<file path="config.mk">
export PLATFORM = asap7
export DESIGN_NAME = pc_return_stack
export DESIGN_NICKNAME = d
export VERILOG_FILES = /design/src/rtl/pc_return_stack.sv
export SDC_FILE = /design/constraint.sdc
export NUM_CORES = 1
export LEC_CHECK = 0
export ABC_AREA = 1
export BUFFER_PORTS_ARGS = -buffer_cell BUFx2_ASAP7_75t_R
export CAP_MARGIN = 0
export CORE_MARGIN = 1
export CORE_UTILIZATION = 52
export CORNER = TC
export DETAILED_ROUTE_END_ITERATION = 6
export PLACE_DENSITY = 0.72
export RECOVER_POWER = 50
export SLEW_MARGIN = 10
export SYNTH_ARGS = -nofsm -noshare
export SYNTH_HDL_FRONTEND = slang
export SYNTH_SLANG_ARGS = --single-unit
export TNS_END_PERCENT = 20
</file>
<file path="constraint.sdc">
# times in ps, capacitances in fF
create_clock -name clk -period 335 [get_ports clk]
set_input_delay 16.75 -clock clk [delete_from_list [all_inputs] [get_ports clk]]
set_output_delay 16.75 -clock clk [all_outputs]
set_load 1 [all_outputs]
</file>
<file path="src/rtl/pc_return_stack.sv">
// pc_return_stack: return-address stack feeding the program counter load path.
// A call pushes the return address. A return pops it onto o_ret_addr and
// pulses o_ret_ld for one cycle, which drives the PC's LD/DIN inputs directly.
// Latency from pop to o_ret_ld is one cycle.
module pc_return_stack #(
    parameter int unsigned AW    = 10,
    parameter int unsigned DEPTH = 8,
    parameter int unsigned CW    = 4
) (
    input  logic          clk,
    input  logic          rst_n,
    input  logic          i_push,
    input  logic [AW-1:0] i_push_addr,
    input  logic          i_pop,
    input  logic          i_clr_err,
    output logic [AW-1:0] o_ret_addr,
    output logic          o_ret_ld,
    output logic [CW-1:0] o_count,
    output logic          o_empty,
    output logic          o_full,
    output logic          o_ovf,
    output logic          o_unf
);

    localparam int unsigned IW = (DEPTH > 1) ? $clog2(DEPTH) : 1;

    // Storage is deliberately left without a reset; entries above the count are don't-care.
    logic [AW-1:0] r_mem [DEPTH];

    logic [CW-1:0] r_count;
    logic [AW-1:0] r_ret_addr;
    logic          r_ret_ld;
    logic          r_ovf;
    logic          r_unf;

    logic          w_empty;
    logic          w_full;
    logic          w_push_only;
    logic          w_pop_only;
    logic          w_swap;
    logic          w_push_ok;
    logic          w_pop_ok;
    logic          w_ovf_set;
    logic          w_unf_set;
    logic [IW-1:0] w_top_idx;
    logic [IW-1:0] w_wr_idx;
    logic          w_wr_en;
    logic [CW-1:0] w_count_nxt;

    // Occupancy status taken straight from the count.
    always_comb begin
        w_empty = (r_count == CW'(0));
        w_full  = (r_count == CW'(DEPTH));
    end

    // Classify this cycle's request. A push+pop on an empty stack acts as a plain push.
    always_comb begin
        w_push_only = i_push & (~i_pop | w_empty);
        w_pop_only  = i_pop & ~i_push;
        w_swap      = i_push & i_pop & ~w_empty;

        w_push_ok   = w_push_only & ~w_full;
        w_ovf_set   = w_push_only & w_full;
        w_pop_ok    = i_pop & ~w_empty;
        w_unf_set   = w_pop_only & w_empty;
    end

    // Write address: next free slot on push, top slot on a tail-call swap.
    always_comb begin
        w_top_idx = IW'(r_count - CW'(1));
        w_wr_en   = w_push_ok | w_swap;
        w_wr_idx  = w_swap ? w_top_idx : IW'(r_count);
    end

    // Next count: a swap leaves it unchanged; saturation comes from the ok qualifiers.
    always_comb begin
        w_count_nxt = r_count;
        if (w_push_ok) begin
            w_count_nxt = r_count + CW'(1);
        end else if (w_pop_ok && !w_swap) begin
            w_count_nxt = r_count - CW'(1);
        end
    end

    // Stack storage write port.
    always_ff @(posedge clk) begin
        if (w_wr_en) begin
            r_mem[w_wr_idx] <= i_push_addr;
        end
    end

    // Count register.
    always_ff @(posedge clk or negedge rst_n) begin
        if (!rst_n) begin
            r_count <= '0;
        end else begin
            r_count <= w_count_nxt;
        end
    end

    // Return address capture plus one-cycle load strobe toward the PC.
    always_ff @(posedge clk or negedge rst_n) begin
        if (!rst_n) begin
            r_ret_addr <= '0;
            r_ret_ld   <= 1'b0;
        end else begin
            r_ret_ld <= w_pop_ok;
            if (w_pop_ok) begin
                r_ret_addr <= r_mem[w_top_idx];
            end
        end
    end

    // Sticky error flags. A new error in the same cycle as a clear wins.
    always_ff @(posedge clk or negedge rst_n) begin
        if (!rst_n) begin
            r_ovf <= 1'b0;
            r_unf <= 1'b0;
        end else begin
            r_ovf <= w_ovf_set | (r_ovf & ~i_clr_err);
            r_unf <= w_unf_set | (r_unf & ~i_clr_err);
        end
    end

    // Output mapping. Empty and full are decoded from the registered count.
    always_comb begin
        o_ret_addr = r_ret_addr;
        o_ret_ld   = r_ret_ld;
        o_count    = r_count;
        o_empty    = w_empty;
        o_full     = w_full;
        o_ovf      = r_ovf;
        o_unf      = r_unf;
    end

endmodule

</file>
==> results of run 1 <==
repair_timing:
item | in CTS | in global routing
setup buffers | 4 | 2
pin swaps | 0 | 1
gates resized for setup | 0 | 1
gates cloned | 0 | 0
setup endpoints to repair | 18 | 20
hold endpoints to repair | 19 | 0
hold buffers | 11 | 0
logic make-up after synthesis:
kind of cell              Yosys count  share of synthesized area (%)
and+or+nand+nor                   246                           37.3
buffers and inverters             164                           11.9
AOI/OAI and AO/OA                 162                           19.3
DFF                                97                           30.3
xor gates and xnor gates            7                           1.14
other                               1                         0.0445
power by group:
group | internal, mW | leakage (nW) | switching (mW)
clock | 0.0752 | 1.81 | 0.115
sequential | 0.641 | 21.2 | 0.0857
combinational | 0.613 | 50.8 | 1.07
total | 1.33 | 73.8 | 1.27
worst paths after layout:
check                          startpoint            end  slack (ps)  depth (start not counted)
max                            o_count[0]    r_mem[3][6]           8                          9
min                        i_push_addr[0]    r_mem[1][0]           3                          3
max reg2reg                    o_count[0]    r_mem[3][6]           8                          9
min reg2reg                 o_ret_addr[2]  o_ret_addr[2]          58                          1
max in group asynchronous           rst_n  o_ret_addr[9]         295                          5
min in group asynchronous           rst_n  o_ret_addr[8]          14                          5
through the flow:
step	total power [mW]	area, µm²	hold WS (ps)	util [%]	cells
2_1_floorplan	2.24	99.0	-4.41	-	693
3_3_place_gp	2.38	101	28.1	54.8	805
3_5_place_dp	2.40	101	29.0	54.8	805
4_1_cts	2.59	104	1.44	56.3	836
5_1_grt	2.70	105	0.164	56.4	838
6_report	2.60	105	3.06	56.4	838
Yosys cell counts, drive strengths merged:
cell type | number | area [µm²]
AO22 | 7 | 0.919
XOR2 | 7 | 1.12
AND3 | 6 | 0.525
AND2 | 8 | 0.758
DFFHQN | 80 | 23.3
AOI22 | 15 | 2.19
NAND3 | 81 | 18.6
OA211 | 1 | 0.117
DFFASRHQN | 17 | 6.44
OAI22 | 8 | 1.17
AND4 | 3 | 0.306
NAND2 | 131 | 14.4
OAI21 | 92 | 10.7
INV | 108 | 4.78
AO32 | 2 | 0.233
AO21 | 18 | 1.57
NOR2 | 17 | 2.01
BUF | 56 | 6.90
TIEHI | 1 | 0.0437
OA21 | 10 | 1.02
AOI21 | 9 | 1.05
state kept, by name, summed over array words and instances (netlist names):
register	flops
o_unf	1
o_ret_ld	1
o_count	4
r_mem	80
o_ret_addr	10
o_ovf	1
area by class of cell:
type,count,area share (%)
well taps,100,2.79
tie cells,17,0.711
flip-flops and latches,97,28.5
clock inverters,2,0.139
repair buffers,85,7.62
inverters,108,4.58
multi-input cells,415,54.3
clock buffers,14,1.35
worst max-delay path, delay by kind of cell, from the launching register on:
family | cells | cell delay (ps)
AOI/OAI and AO/OA | 1 | 46
buffers and inverters | 2 | 67
DFF | 1 | 70
and+or+nand+nor | 6 | 128
layer usage:
| layer | vias to the layer above | share of wire, % |
|---|---|---|
| M7 | - | 0 |
| M1 | 2215 | - |
| M5 | 0 | 1.4 |
| M6 | 0 | 0 |
| M2 | 3335 | 39 |
| M3 | 236 | 51 |
| M4 | 23 | 7.7 |
==> reports/metrics.cfg, run 1 <==
[cts]
path_clk_slew_ps = 29
cts_tree = built
cts_buffer_depth = 2
clockRootBuffer = BUFx4
clkLatencyLatePin_ps = 68
clock-sinks = 97
cts_buffers = 9
h-tree-depth = 3

[yosys]
avgSynthCellArea_um2 = 0.145
synth_area_um2 = 98.3
synth-seq-cells = 97
syn_inst = 677
synth_seq_area_share_pct = 30.3
ys_warn_count = 1
synth.distinct_cells = 33

[sta]
period_share_pct = 97.7
finalSetupViolCount = 0
slew_headroom_pct = 68.8
finalHoldViolations = 0
setup_slack_ps = 7.79
rsz0062_at_grt = true
worst_slew_pin_slew_ps = 99.8
finClkSkew_ps = 5.06
drv_slew = 0
max_freq_mhz = 3060
fin_setup_tns_ps = 0
fin_crit_ps = 327

[cells_and_area]
regArea_um2 = 29.8
final_cell_mix = 104 x INVx1, 92 x OAI21x1, 80 x NAND2x1, 80 x DFFHQNx1, 51 x NAND2x2
diodes = 0
layout-drive-gt1-share_pct = 31.7
final_nets = 748
multi_input_area_um2 = 56.8
fillers = 917
final_common_cell = INVx1
area_growth_pct = 6.35

[routing]
finalWirelength_um = 1800
num_vias = 5809
drt_iter0_drc = 45
dr_wl_m4_um = 139
m3_length_um = 927
avgViaCountPerCell = 6.93
first_pass_iters = 3
antenna_left = 0
m2_length_um = 708
wire_per_inst_um = 2.15
drc_errors = 0

[setup_path]
crit_path_top_delay_cell = DFFASRHQNx1
arrival_ps = 390
worstPathCellList = BUFx3 > AND2x4 > AOI21x1 > NAND2x2 > NAND2x2 > NOR2x2 > BUFx10 > NAND3x2 > NAND2x2
worstPathRequired_ps = 398
worstSetupStartpointType = register
critPathMaxFanout = 13
critPathMaxStageDelay_ps = 70
critical_path_class = register to register
cp_common_cell = NAND2x2
end_kind = register

[global_route]
grt_overflow = 0
grt-busiest-layer = M2
gr-usage-m2_pct = 22.4
gr-usage-m3_pct = 18.9
m4_usage_pct = 2.04
grt_pass1_wl_um = 2890
grt_pass1_vias = 5474
grt_max_degree = 30
track_usage_pct = 9.27

[floorplanning]
rows = 50
die_area_um2 = 248
die_h_um = 15.7
io_pins = 34
core_area_um2 = 185
die_x_um = 15.7
initial_core_util_pct = 53.1

[flow_run]
timing.max_cap.violations = 0

[place]
dpl_worst_slack_ps = -2.11
portBuffers = 33
dp_hpwl_um = 1290
gp_congestion = 0.561

[run_status]
outcome = complete, no violations

[pwr]
vdd_drop_max_mv = 6.87
leakage_nw = 73.8
cellPowerDensity_mw_per_mm2 = 24900

[worst_hold_path]
hold_path.class = input port to register

No activity file was read; power rests on OpenSTA's default activity.
==> run 2: changes to the inputs <==
--- a/config.mk
+++ b/config.mk
@@ -14,6 +14,7 @@
 export DETAILED_ROUTE_END_ITERATION = 6
 export PLACE_DENSITY = 0.72
 export RECOVER_POWER = 50
+export SETUP_SLACK_MARGIN = 2.0
 export SLEW_MARGIN = 10
 export SYNTH_ARGS = -nofsm -noshare
 export SYNTH_HDL_FRONTEND = slang
==> constraint.sdc (replaced) <==
# times in ps, capacitances in fF
create_clock -name clk -period 390 [get_ports clk]
set_input_delay 19.5 -clock clk [delete_from_list [all_inputs] [get_ports clk]]
set_output_delay 19.5 -clock clk [all_outputs]
set_load 1 [all_outputs]
==> run 2 against run 1 <==
Flip-flop and latch count unchanged. Fmax is 12% lower. Count of clock-buffer cells in the layout up 1. Non-clock buffer count fell by 9. Cell count fell by 1.1%. Register-to-register slack better by 11 ps. Routed wire length fell by 2.7%. Clock skew decreased by 0.78 ps. Power decreased by 15%. Largest power group unchanged.
==> reports/metrics.cfg, run 2 (same netlist as run 1, synthesis figures left out) <==
[flow_run]
timing.max_cap.violations = 0  ; unchanged

[routing]
num_vias = 5704  ; was 5809
first_pass_iters = 4  ; was 3
avgViaCountPerCell = 6.88  ; was 6.93
drc_errors = 0  ; unchanged
finalWirelength_um = 1750  ; was 1800 µm
drt_iter0_drc = 131  ; was 45
antenna_left = 0  ; unchanged
wire_per_inst_um = 2.12  ; was 2.15 µm

[pwr]
switching_share_pct = 48.9  ; about the same
clkPwrFrac_pct = 8.3  ; was 7.3%
leakage_nw = 72.4  ; was 73.8 nW
p_seq_share_pct = 28.5  ; was 27.9%
combinationalPowerShare_pct = 63.3  ; was 64.8%
vdd_drop_max_mv = 7.47  ; was 6.87 mV
p_int_mw = 1.13  ; was 1.33 mW
cellPowerDensity_mw_per_mm2 = 21400  ; was 24900 mW/mm²
switchingPower_mw = 1.08  ; was 1.27 mW

[setup_path]
timing.rr.start = o_count[1]  ; was o_count[0]
critPathMaxFanout = 20  ; was 13
critPathCapture = r_mem[3][4]  ; was r_mem[3][6]
startpoint = o_count[1]  ; was o_count[0]
arrival_ps = 424  ; was 390 ps
worstPathRequired_ps = 443  ; was 398 ps
critical_path_class = register to register  ; unchanged
worstSetupStartpointType = register  ; unchanged
timing.rr.end = r_mem[3][4]  ; was r_mem[3][6]
r2r_cells = 9  ; unchanged
r2r_slack_ps = 19  ; was 8 ps
end_kind = register  ; unchanged

[sta]
max_freq_mhz = 2700  ; was 3060 MHz
finalHoldViolations = 0  ; unchanged
fin_setup_tns_ps = 0  ; unchanged
period_share_pct = 95.1  ; was 97.7%
fin_crit_ps = 371  ; was 327 ps
timing.hold.ws_ps = 2.78  ; was 3.06 ps
worst_slew_pin_slew_ps = 120  ; was 99.8 ps
drv_slew = 0  ; unchanged
finClkSkew_ps = 4.28  ; was 5.06 ps
slew_headroom_pct = 62.6  ; was 68.8%
setup_slack_ps = 19.2  ; was 7.79 ps
finalSetupViolCount = 0  ; unchanged
rsz0062_at_grt = false  ; was true

[global_route]
grt_pass1_vias = 5550  ; was 5474
track_usage_pct = 9.04  ; was 9.27%
grt_max_degree = 41  ; was 30
grt_overflow = 0  ; unchanged
grt_pass1_wl_um = 2830  ; was 2890 µm

[floorplanning]
die_h_um = 15.7  ; unchanged
die_x_um = 15.7  ; unchanged
initial_core_util_pct = 53.1  ; unchanged
io_pins = 34  ; unchanged
die_area_um2 = 248  ; unchanged
core_area_um2 = 185  ; unchanged
rows = 50  ; unchanged

[cts]
h-tree-depth = 3  ; unchanged
clkLatencyLatePin_ps = 66  ; was 68 ps
cts_buffers = 9  ; unchanged
cts_tree = built  ; unchanged
clockRootBuffer = BUFx4  ; unchanged
path_clk_slew_ps = 29  ; about the same
clock-sinks = 97  ; unchanged
postCtsSetupBuffers = 0  ; was 4
cts_buffer_depth = 2  ; unchanged

[cells_and_area]
final_common_cell = INVx1  ; unchanged
largest_reg_flops = 80  ; unchanged
final_util_pct = 55.8  ; was 56.4%
largest-register = r_mem  ; unchanged
final_cell_mix = 104 x INVx1, 92 x OAI21x1, 80 x NAND2x1, 80 x DFFHQNx1, 51 x NAND2x2  ; unchanged
fillers = 902  ; was 917
area_growth_pct = 5.16  ; was 6.35%
layout-drive-gt1-share_pct = 30.5  ; was 31.7%
diodes = 0  ; unchanged
final_nets = 739  ; was 748
finalNonFillerCells = 829  ; was 838

[place]
gp_congestion = 0.580  ; was 0.561
dp_hpwl_um = 1260  ; was 1290 µm
place_inst = 803  ; was 805
portBuffers = 33  ; unchanged
dpl_worst_slack_ps = 34.5  ; was -2.11 ps

[worst_hold_path]
hold_path.class = input port to asynchronous set/reset pin  ; was input port to register

[run_status]
outcome = complete, no violations  ; unchanged

==> run 2: cell count changes in the layout (fill, tap and decap cells not counted), sizes merged <==
cell  previous run  this run
BUF             99        91
INV            110       109
==> run 2: per-layer routing <==
metal / share of wire, % / GRT usage (%) / vias to the layer above / wire length [µm]
M1: - / - / 2199 / -
M2: 40 / 21.3 / 3210 / 696
M3: 50 / 18.5 / 267 / 884
M4: 8.3 / 2.16 / 28 / 146
M5: 1.5 / 1.81 / 0 / 27
M6: 0 / 0 / 0 / 0
M7: 0 / 0 / - / 0
==> run 2: worst min path at each step <==
stage	start	end	slack, ps	depth (start not counted)
detailed placement	rst_n	o_ret_addr[8]	31	1
finish	rst_n	o_ret_addr[2]	3	4
global route	rst_n	o_ret_addr[7]	2	4
global placement	rst_n	o_ret_addr[8]	31	1
floorplan	rst_n	o_count[0]	-2	0
CTS	rst_n	o_ret_addr[7]	0.6	4
==> run 2: layout make-up <==
cell class,count,area [µm²],share of cell area [%]
inverters,108,4.78,4.63
clock inverters,1,0.0729,0.0705
multi-input cells,415,56.5,54.6
well taps,100,2.92,2.82
flip-flops and latches,97,29.8,28.8
repair buffers,76,6.78,6.56
clock buffers,15,1.81,1.75
tie cells,17,0.744,0.719
==> run 2: repair_timing <==
| action | in CTS | in global routing |
|---|---|---|
| gates resized for setup | 0 | 0 |
| hold buffers | 10 | 0 |
| hold endpoints to repair | 19 | 0 |
==> run 2: worst max-delay path, cell delays in order (launching register included) <==
cell and delay (ps):
DFFASRHQNx1 89, AND2x2 55, NOR2x2 19, BUFx3 38, NAND2x2 24, NAND2x2 21, NOR2x2 14, BUFx6f 50
NAND3x2 20, NAND2x2 13
==> run 2: power groups by stage <==
stage	clock network, mW	registers (mW)	logic, mW
floorplan	0	0.629	1.29
global placement	0	0.643	1.39
detailed placement	0	0.645	1.41
CTS	0.185	0.631	1.41
global route	0.193	0.638	1.46
finish	0.183	0.629	1.40
==> run 2: metrics by stage <==
step / cell area (µm²) / power [mW]
after detailed placement: 101 / 2.05
after global routing: 103 / 2.29
after floorplan: 99.0 / 1.92
after global placement: 101 / 2.04
after CTS: 104 / 2.23
final: 103 / 2.21
==> run 3: changes to the inputs <==
--- a/config.mk
+++ b/config.mk
@@ -5,14 +5,13 @@
 export SDC_FILE = /design/constraint.sdc
 export NUM_CORES = 1
 export LEC_CHECK = 0
-export ABC_AREA = 1
 export BUFFER_PORTS_ARGS = -buffer_cell BUFx2_ASAP7_75t_R
 export CAP_MARGIN = 0
 export CORE_MARGIN = 1
 export CORE_UTILIZATION = 52
 export CORNER = TC
 export DETAILED_ROUTE_END_ITERATION = 6
-export PLACE_DENSITY = 0.72
+export PLACE_DENSITY = 0.73
 export RECOVER_POWER = 50
 export SETUP_SLACK_MARGIN = 2.0
 export SLEW_MARGIN = 10
==> run 3 against run 2 <==
Clock skew shrank 0.094 ps. Fmax up 4.0%. Critical path depth decreased by 3. Cell area fell by 22%. Count of clock-buffer cells in the layout shrank 2. Via count decreased by 14%. Highest routed layer unchanged. Non-clock buffer count down 11. Largest cell class unchanged. Worst setup slack improved by 14 ps. Sequential power grew 2%.
==> reports/metrics.cfg, run 3 <==
[pwr]
leakage_nw = 60.6  ; was 72.4 nW
vdd_drop_max_mv = 3.47  ; was 7.47 mV
cellPowerDensity_mw_per_mm2 = 19100  ; was 21400 mW/mm²
power_mw = 1.53  ; was 2.21 mW

[sta]
fin_setup_tns_ps = 0  ; unchanged
period_share_pct = 91.4  ; was 95.1%
drv_slew = 0  ; unchanged
finClkSkew_ps = 4.18  ; was 4.28 ps
slew_headroom_pct = 45.2  ; was 62.6%
max_freq_mhz = 2800  ; was 2700 MHz
finalHoldViolations = 0  ; unchanged
finalSetupViolCount = 0  ; unchanged
worst_slew_pin_slew_ps = 175  ; was 120 ps
rsz0062_at_grt = false  ; unchanged
fin_crit_ps = 357  ; was 371 ps

[floorplanning]
io_pins = 34  ; unchanged
initial_core_util_pct = 52.7  ; was 53.1%
core_area_um2 = 142  ; was 185 µm²
die_h_um = 14.0  ; was 15.7 µm
die_x_um = 14.0  ; was 15.7 µm
die_area_um2 = 196  ; was 248 µm²
rows = 44  ; was 50

[global_route]
track_usage_pct = 9.39  ; was 9.04%
grt_overflow = 0  ; unchanged
grt_max_degree = 45  ; was 41
grt_pass1_vias = 4386  ; was 5550
grt_pass1_wl_um = 2290  ; was 2830 µm

[cells_and_area]
design_area_um2 = 80.4  ; was 103 µm²
largest_reg_flops = 80  ; unchanged
diodes = 0  ; unchanged
largest-register = r_mem  ; unchanged
area_growth_pct = 7.59  ; was 5.16%
final_common_cell = DFFHQNx1  ; was INVx1
final_cell_mix = 80 x DFFHQNx1, 78 x OA21x2, 65 x INVx1, 57 x BUFx2, 48 x NAND2x1  ; was 104 x INVx1, 92 x OAI21x1, 80 x NAND2x1, 80 x DFFHQNx1, 51 x NAND2x2
final_nets = 594  ; was 739
layout-drive-gt1-share_pct = 39.9  ; was 30.5%

[setup_path]
timing.rr.start = o_count[0]  ; was o_count[1]
worstPathRequired_ps = 441  ; was 443 ps
worstSetupStartpointType = register  ; unchanged
r2r_slack_ps = 33  ; was 19 ps
critPathMaxFanout = 42  ; was 20
end_kind = register  ; unchanged
critical_path_class = register to register  ; unchanged
arrival_ps = 407  ; was 424 ps
r2r_cells = 6  ; was 9
timing.rr.end = o_ret_addr[1]  ; was r_mem[3][4]

[yosys]
ys_warn_count = 1  ; unchanged
synth.distinct_cells = 38  ; was 33
avgSynthCellArea_um2 = 0.138  ; was 0.145 µm²
yosysTopAreaCellShare_pct = 31.2  ; was 23.7%
netlist_top_cells_count = 80 x DFFHQNx1, 78 x OA21x2, 63 x INVx1  ; was 104 x INVx1, 92 x OAI21x1, 80 x DFFHQNx1, 80 x NAND2x1, 51 x NAND2x2
synth_ff_type = DFFHQNx1  ; unchanged
syn_inst = 541  ; was 677
yosysMostFrequentCell = DFFHQNx1  ; was INVx1
yosysTopAreaCell = DFFHQNx1  ; unchanged
synth-seq-cells = 97  ; unchanged
synth_seq_area_share_pct = 39.9  ; was 30.3%
synth_area_um2 = 74.7  ; was 98.3 µm²
synthTopCellsByArea = DFFHQNx1 31%, AO211x2 11%, OA21x2 11%  ; was DFFHQNx1 24%, NAND3x2 13%, OAI21x1 11%
synth_async_sr_flop_share_pct = 17.5  ; unchanged

[routing]
drc_errors = 0  ; unchanged
first_pass_iters = 4  ; unchanged
num_vias = 4894  ; was 5704
antenna_left = 0  ; unchanged
finalWirelength_um = 1450  ; was 1750 µm
wire_per_inst_um = 2.16  ; was 2.12 µm
avgViaCountPerCell = 7.28  ; was 6.88
drt_iter0_drc = 100  ; was 131

[place]
portBuffers = 33  ; unchanged
gp_congestion = 0.589  ; was 0.580
dpl_cell_area_um2 = 77.3  ; was 101 µm²
dp_hpwl_um = 1020  ; was 1260 µm

[cts]
path_clk_slew_ps = 29  ; about the same
clockRootBuffer = BUFx4  ; unchanged
clock-sinks = 97  ; unchanged
cts_tree = built  ; unchanged
cts_buffers = 9  ; unchanged
postCtsSetupBuffers = 0  ; unchanged
ctsResizeCount = 0  ; unchanged
h-tree-depth = 3  ; unchanged
clkLatencyLatePin_ps = 66  ; about the same
cts_buffer_depth = 2  ; unchanged

[worst_hold_path]
hold-path-cell-count = 3
hold_path.class = input port to register  ; was input port to asynchronous set/reset pin
min_from = i_push_addr[2]
hold_path_end = r_mem[7][2]

[run_status]
outcome = complete, no violations  ; unchanged

[flow_run]
timing.max_cap.violations = 0  ; unchanged

-- run 3: logic make-up (layout without fill, tap and decap cells) --
group,count (synthesis),count (layout),synth area share (%)
other,1,17,0.0585
DFF,97,97,39.9
buffers and inverters,120,147,9.93
AOI/OAI and AO/OA,188,188,33.4
xor gates and xnor gates,2,2,0.449
and+or+nand+nor,133,133,16.4
-- run 3: per-layer routing --
metal / up-vias / routed length, µm / global-route usage [%]
M7: - / 0 / 0
M5: 0 / 28 / 2.75
M1: 1912 / - / -
M2: 2669 / 586 / 23.4
M3: 293 / 657 / 17.3
M4: 20 / 181 / 2.55
M6: 0 / 0 / 0
-- run 3: what timing repair did --
item,CTS,global route
hold buffers,17,1
endpoints found under the hold margin,64,5
endpoints found under the setup margin,0,0
-- run 3: critical path, cell delays in order, from the launching register on --
cell and delay (ps):
DFFASRHQNx1 79, BUFx6f 46, AND4x2 50, OR2x2 43
INVx1 56, NAND2x1 30, OA211x2 30
-- run 3: where the power goes --
group          leakage [nW]  switching (mW)  internal, mW
logic                  36.9           0.339         0.366
registers              21.2          0.0959         0.544
clock network          2.53          0.0990        0.0881
total                  60.6           0.534         0.998
-- run 3: area by class of cell --
class / instances / area [µm²]
clock buffer: 13 / 1.75
fill: 735 / 61.4
timing repair buffer: 65 / 5.04
multi-input combinational: 323 / 37.4
clock inverter: 3 / 0.219
sequential: 97 / 29.8
tie: 17 / 0.744
inverter: 66 / 2.90
tap: 88 / 2.57
-- run 3: stage by stage --
step | utilization, % | cells | setup WS (ps) | hold WS (ps)
finish | 56.7 | 672 | 33.5 | 3.82
global route | 56.7 | 672 | 23.5 | 1.58
CTS | 56.8 | 671 | 45.7 | 1.16
detailed placement | 54.5 | 638 | 74.5 | 31.5
global placement | 54.5 | 638 | 77.7 | 31.2
floorplan | - | 557 | 139 | -1.66
-- run 3: worst max path at each step --
| stage | startpoint | to | slack (ps) | depth (start not counted) |
|---|---|---|---|---|
| finish | o_count[0] | o_ret_addr[1] | 33 | 6 |
| global route | o_count[0] | o_ret_addr[1] | 23 | 6 |
| CTS | o_count[0] | o_full | 46 | 5 |
| detailed placement | o_count[2] | r_mem[3][8] | 74 | 4 |
| global placement | o_count[0] | r_mem[3][3] | 78 | 4 |
| floorplan | o_count[1] | r_mem[2][0] | 139 | 7 |
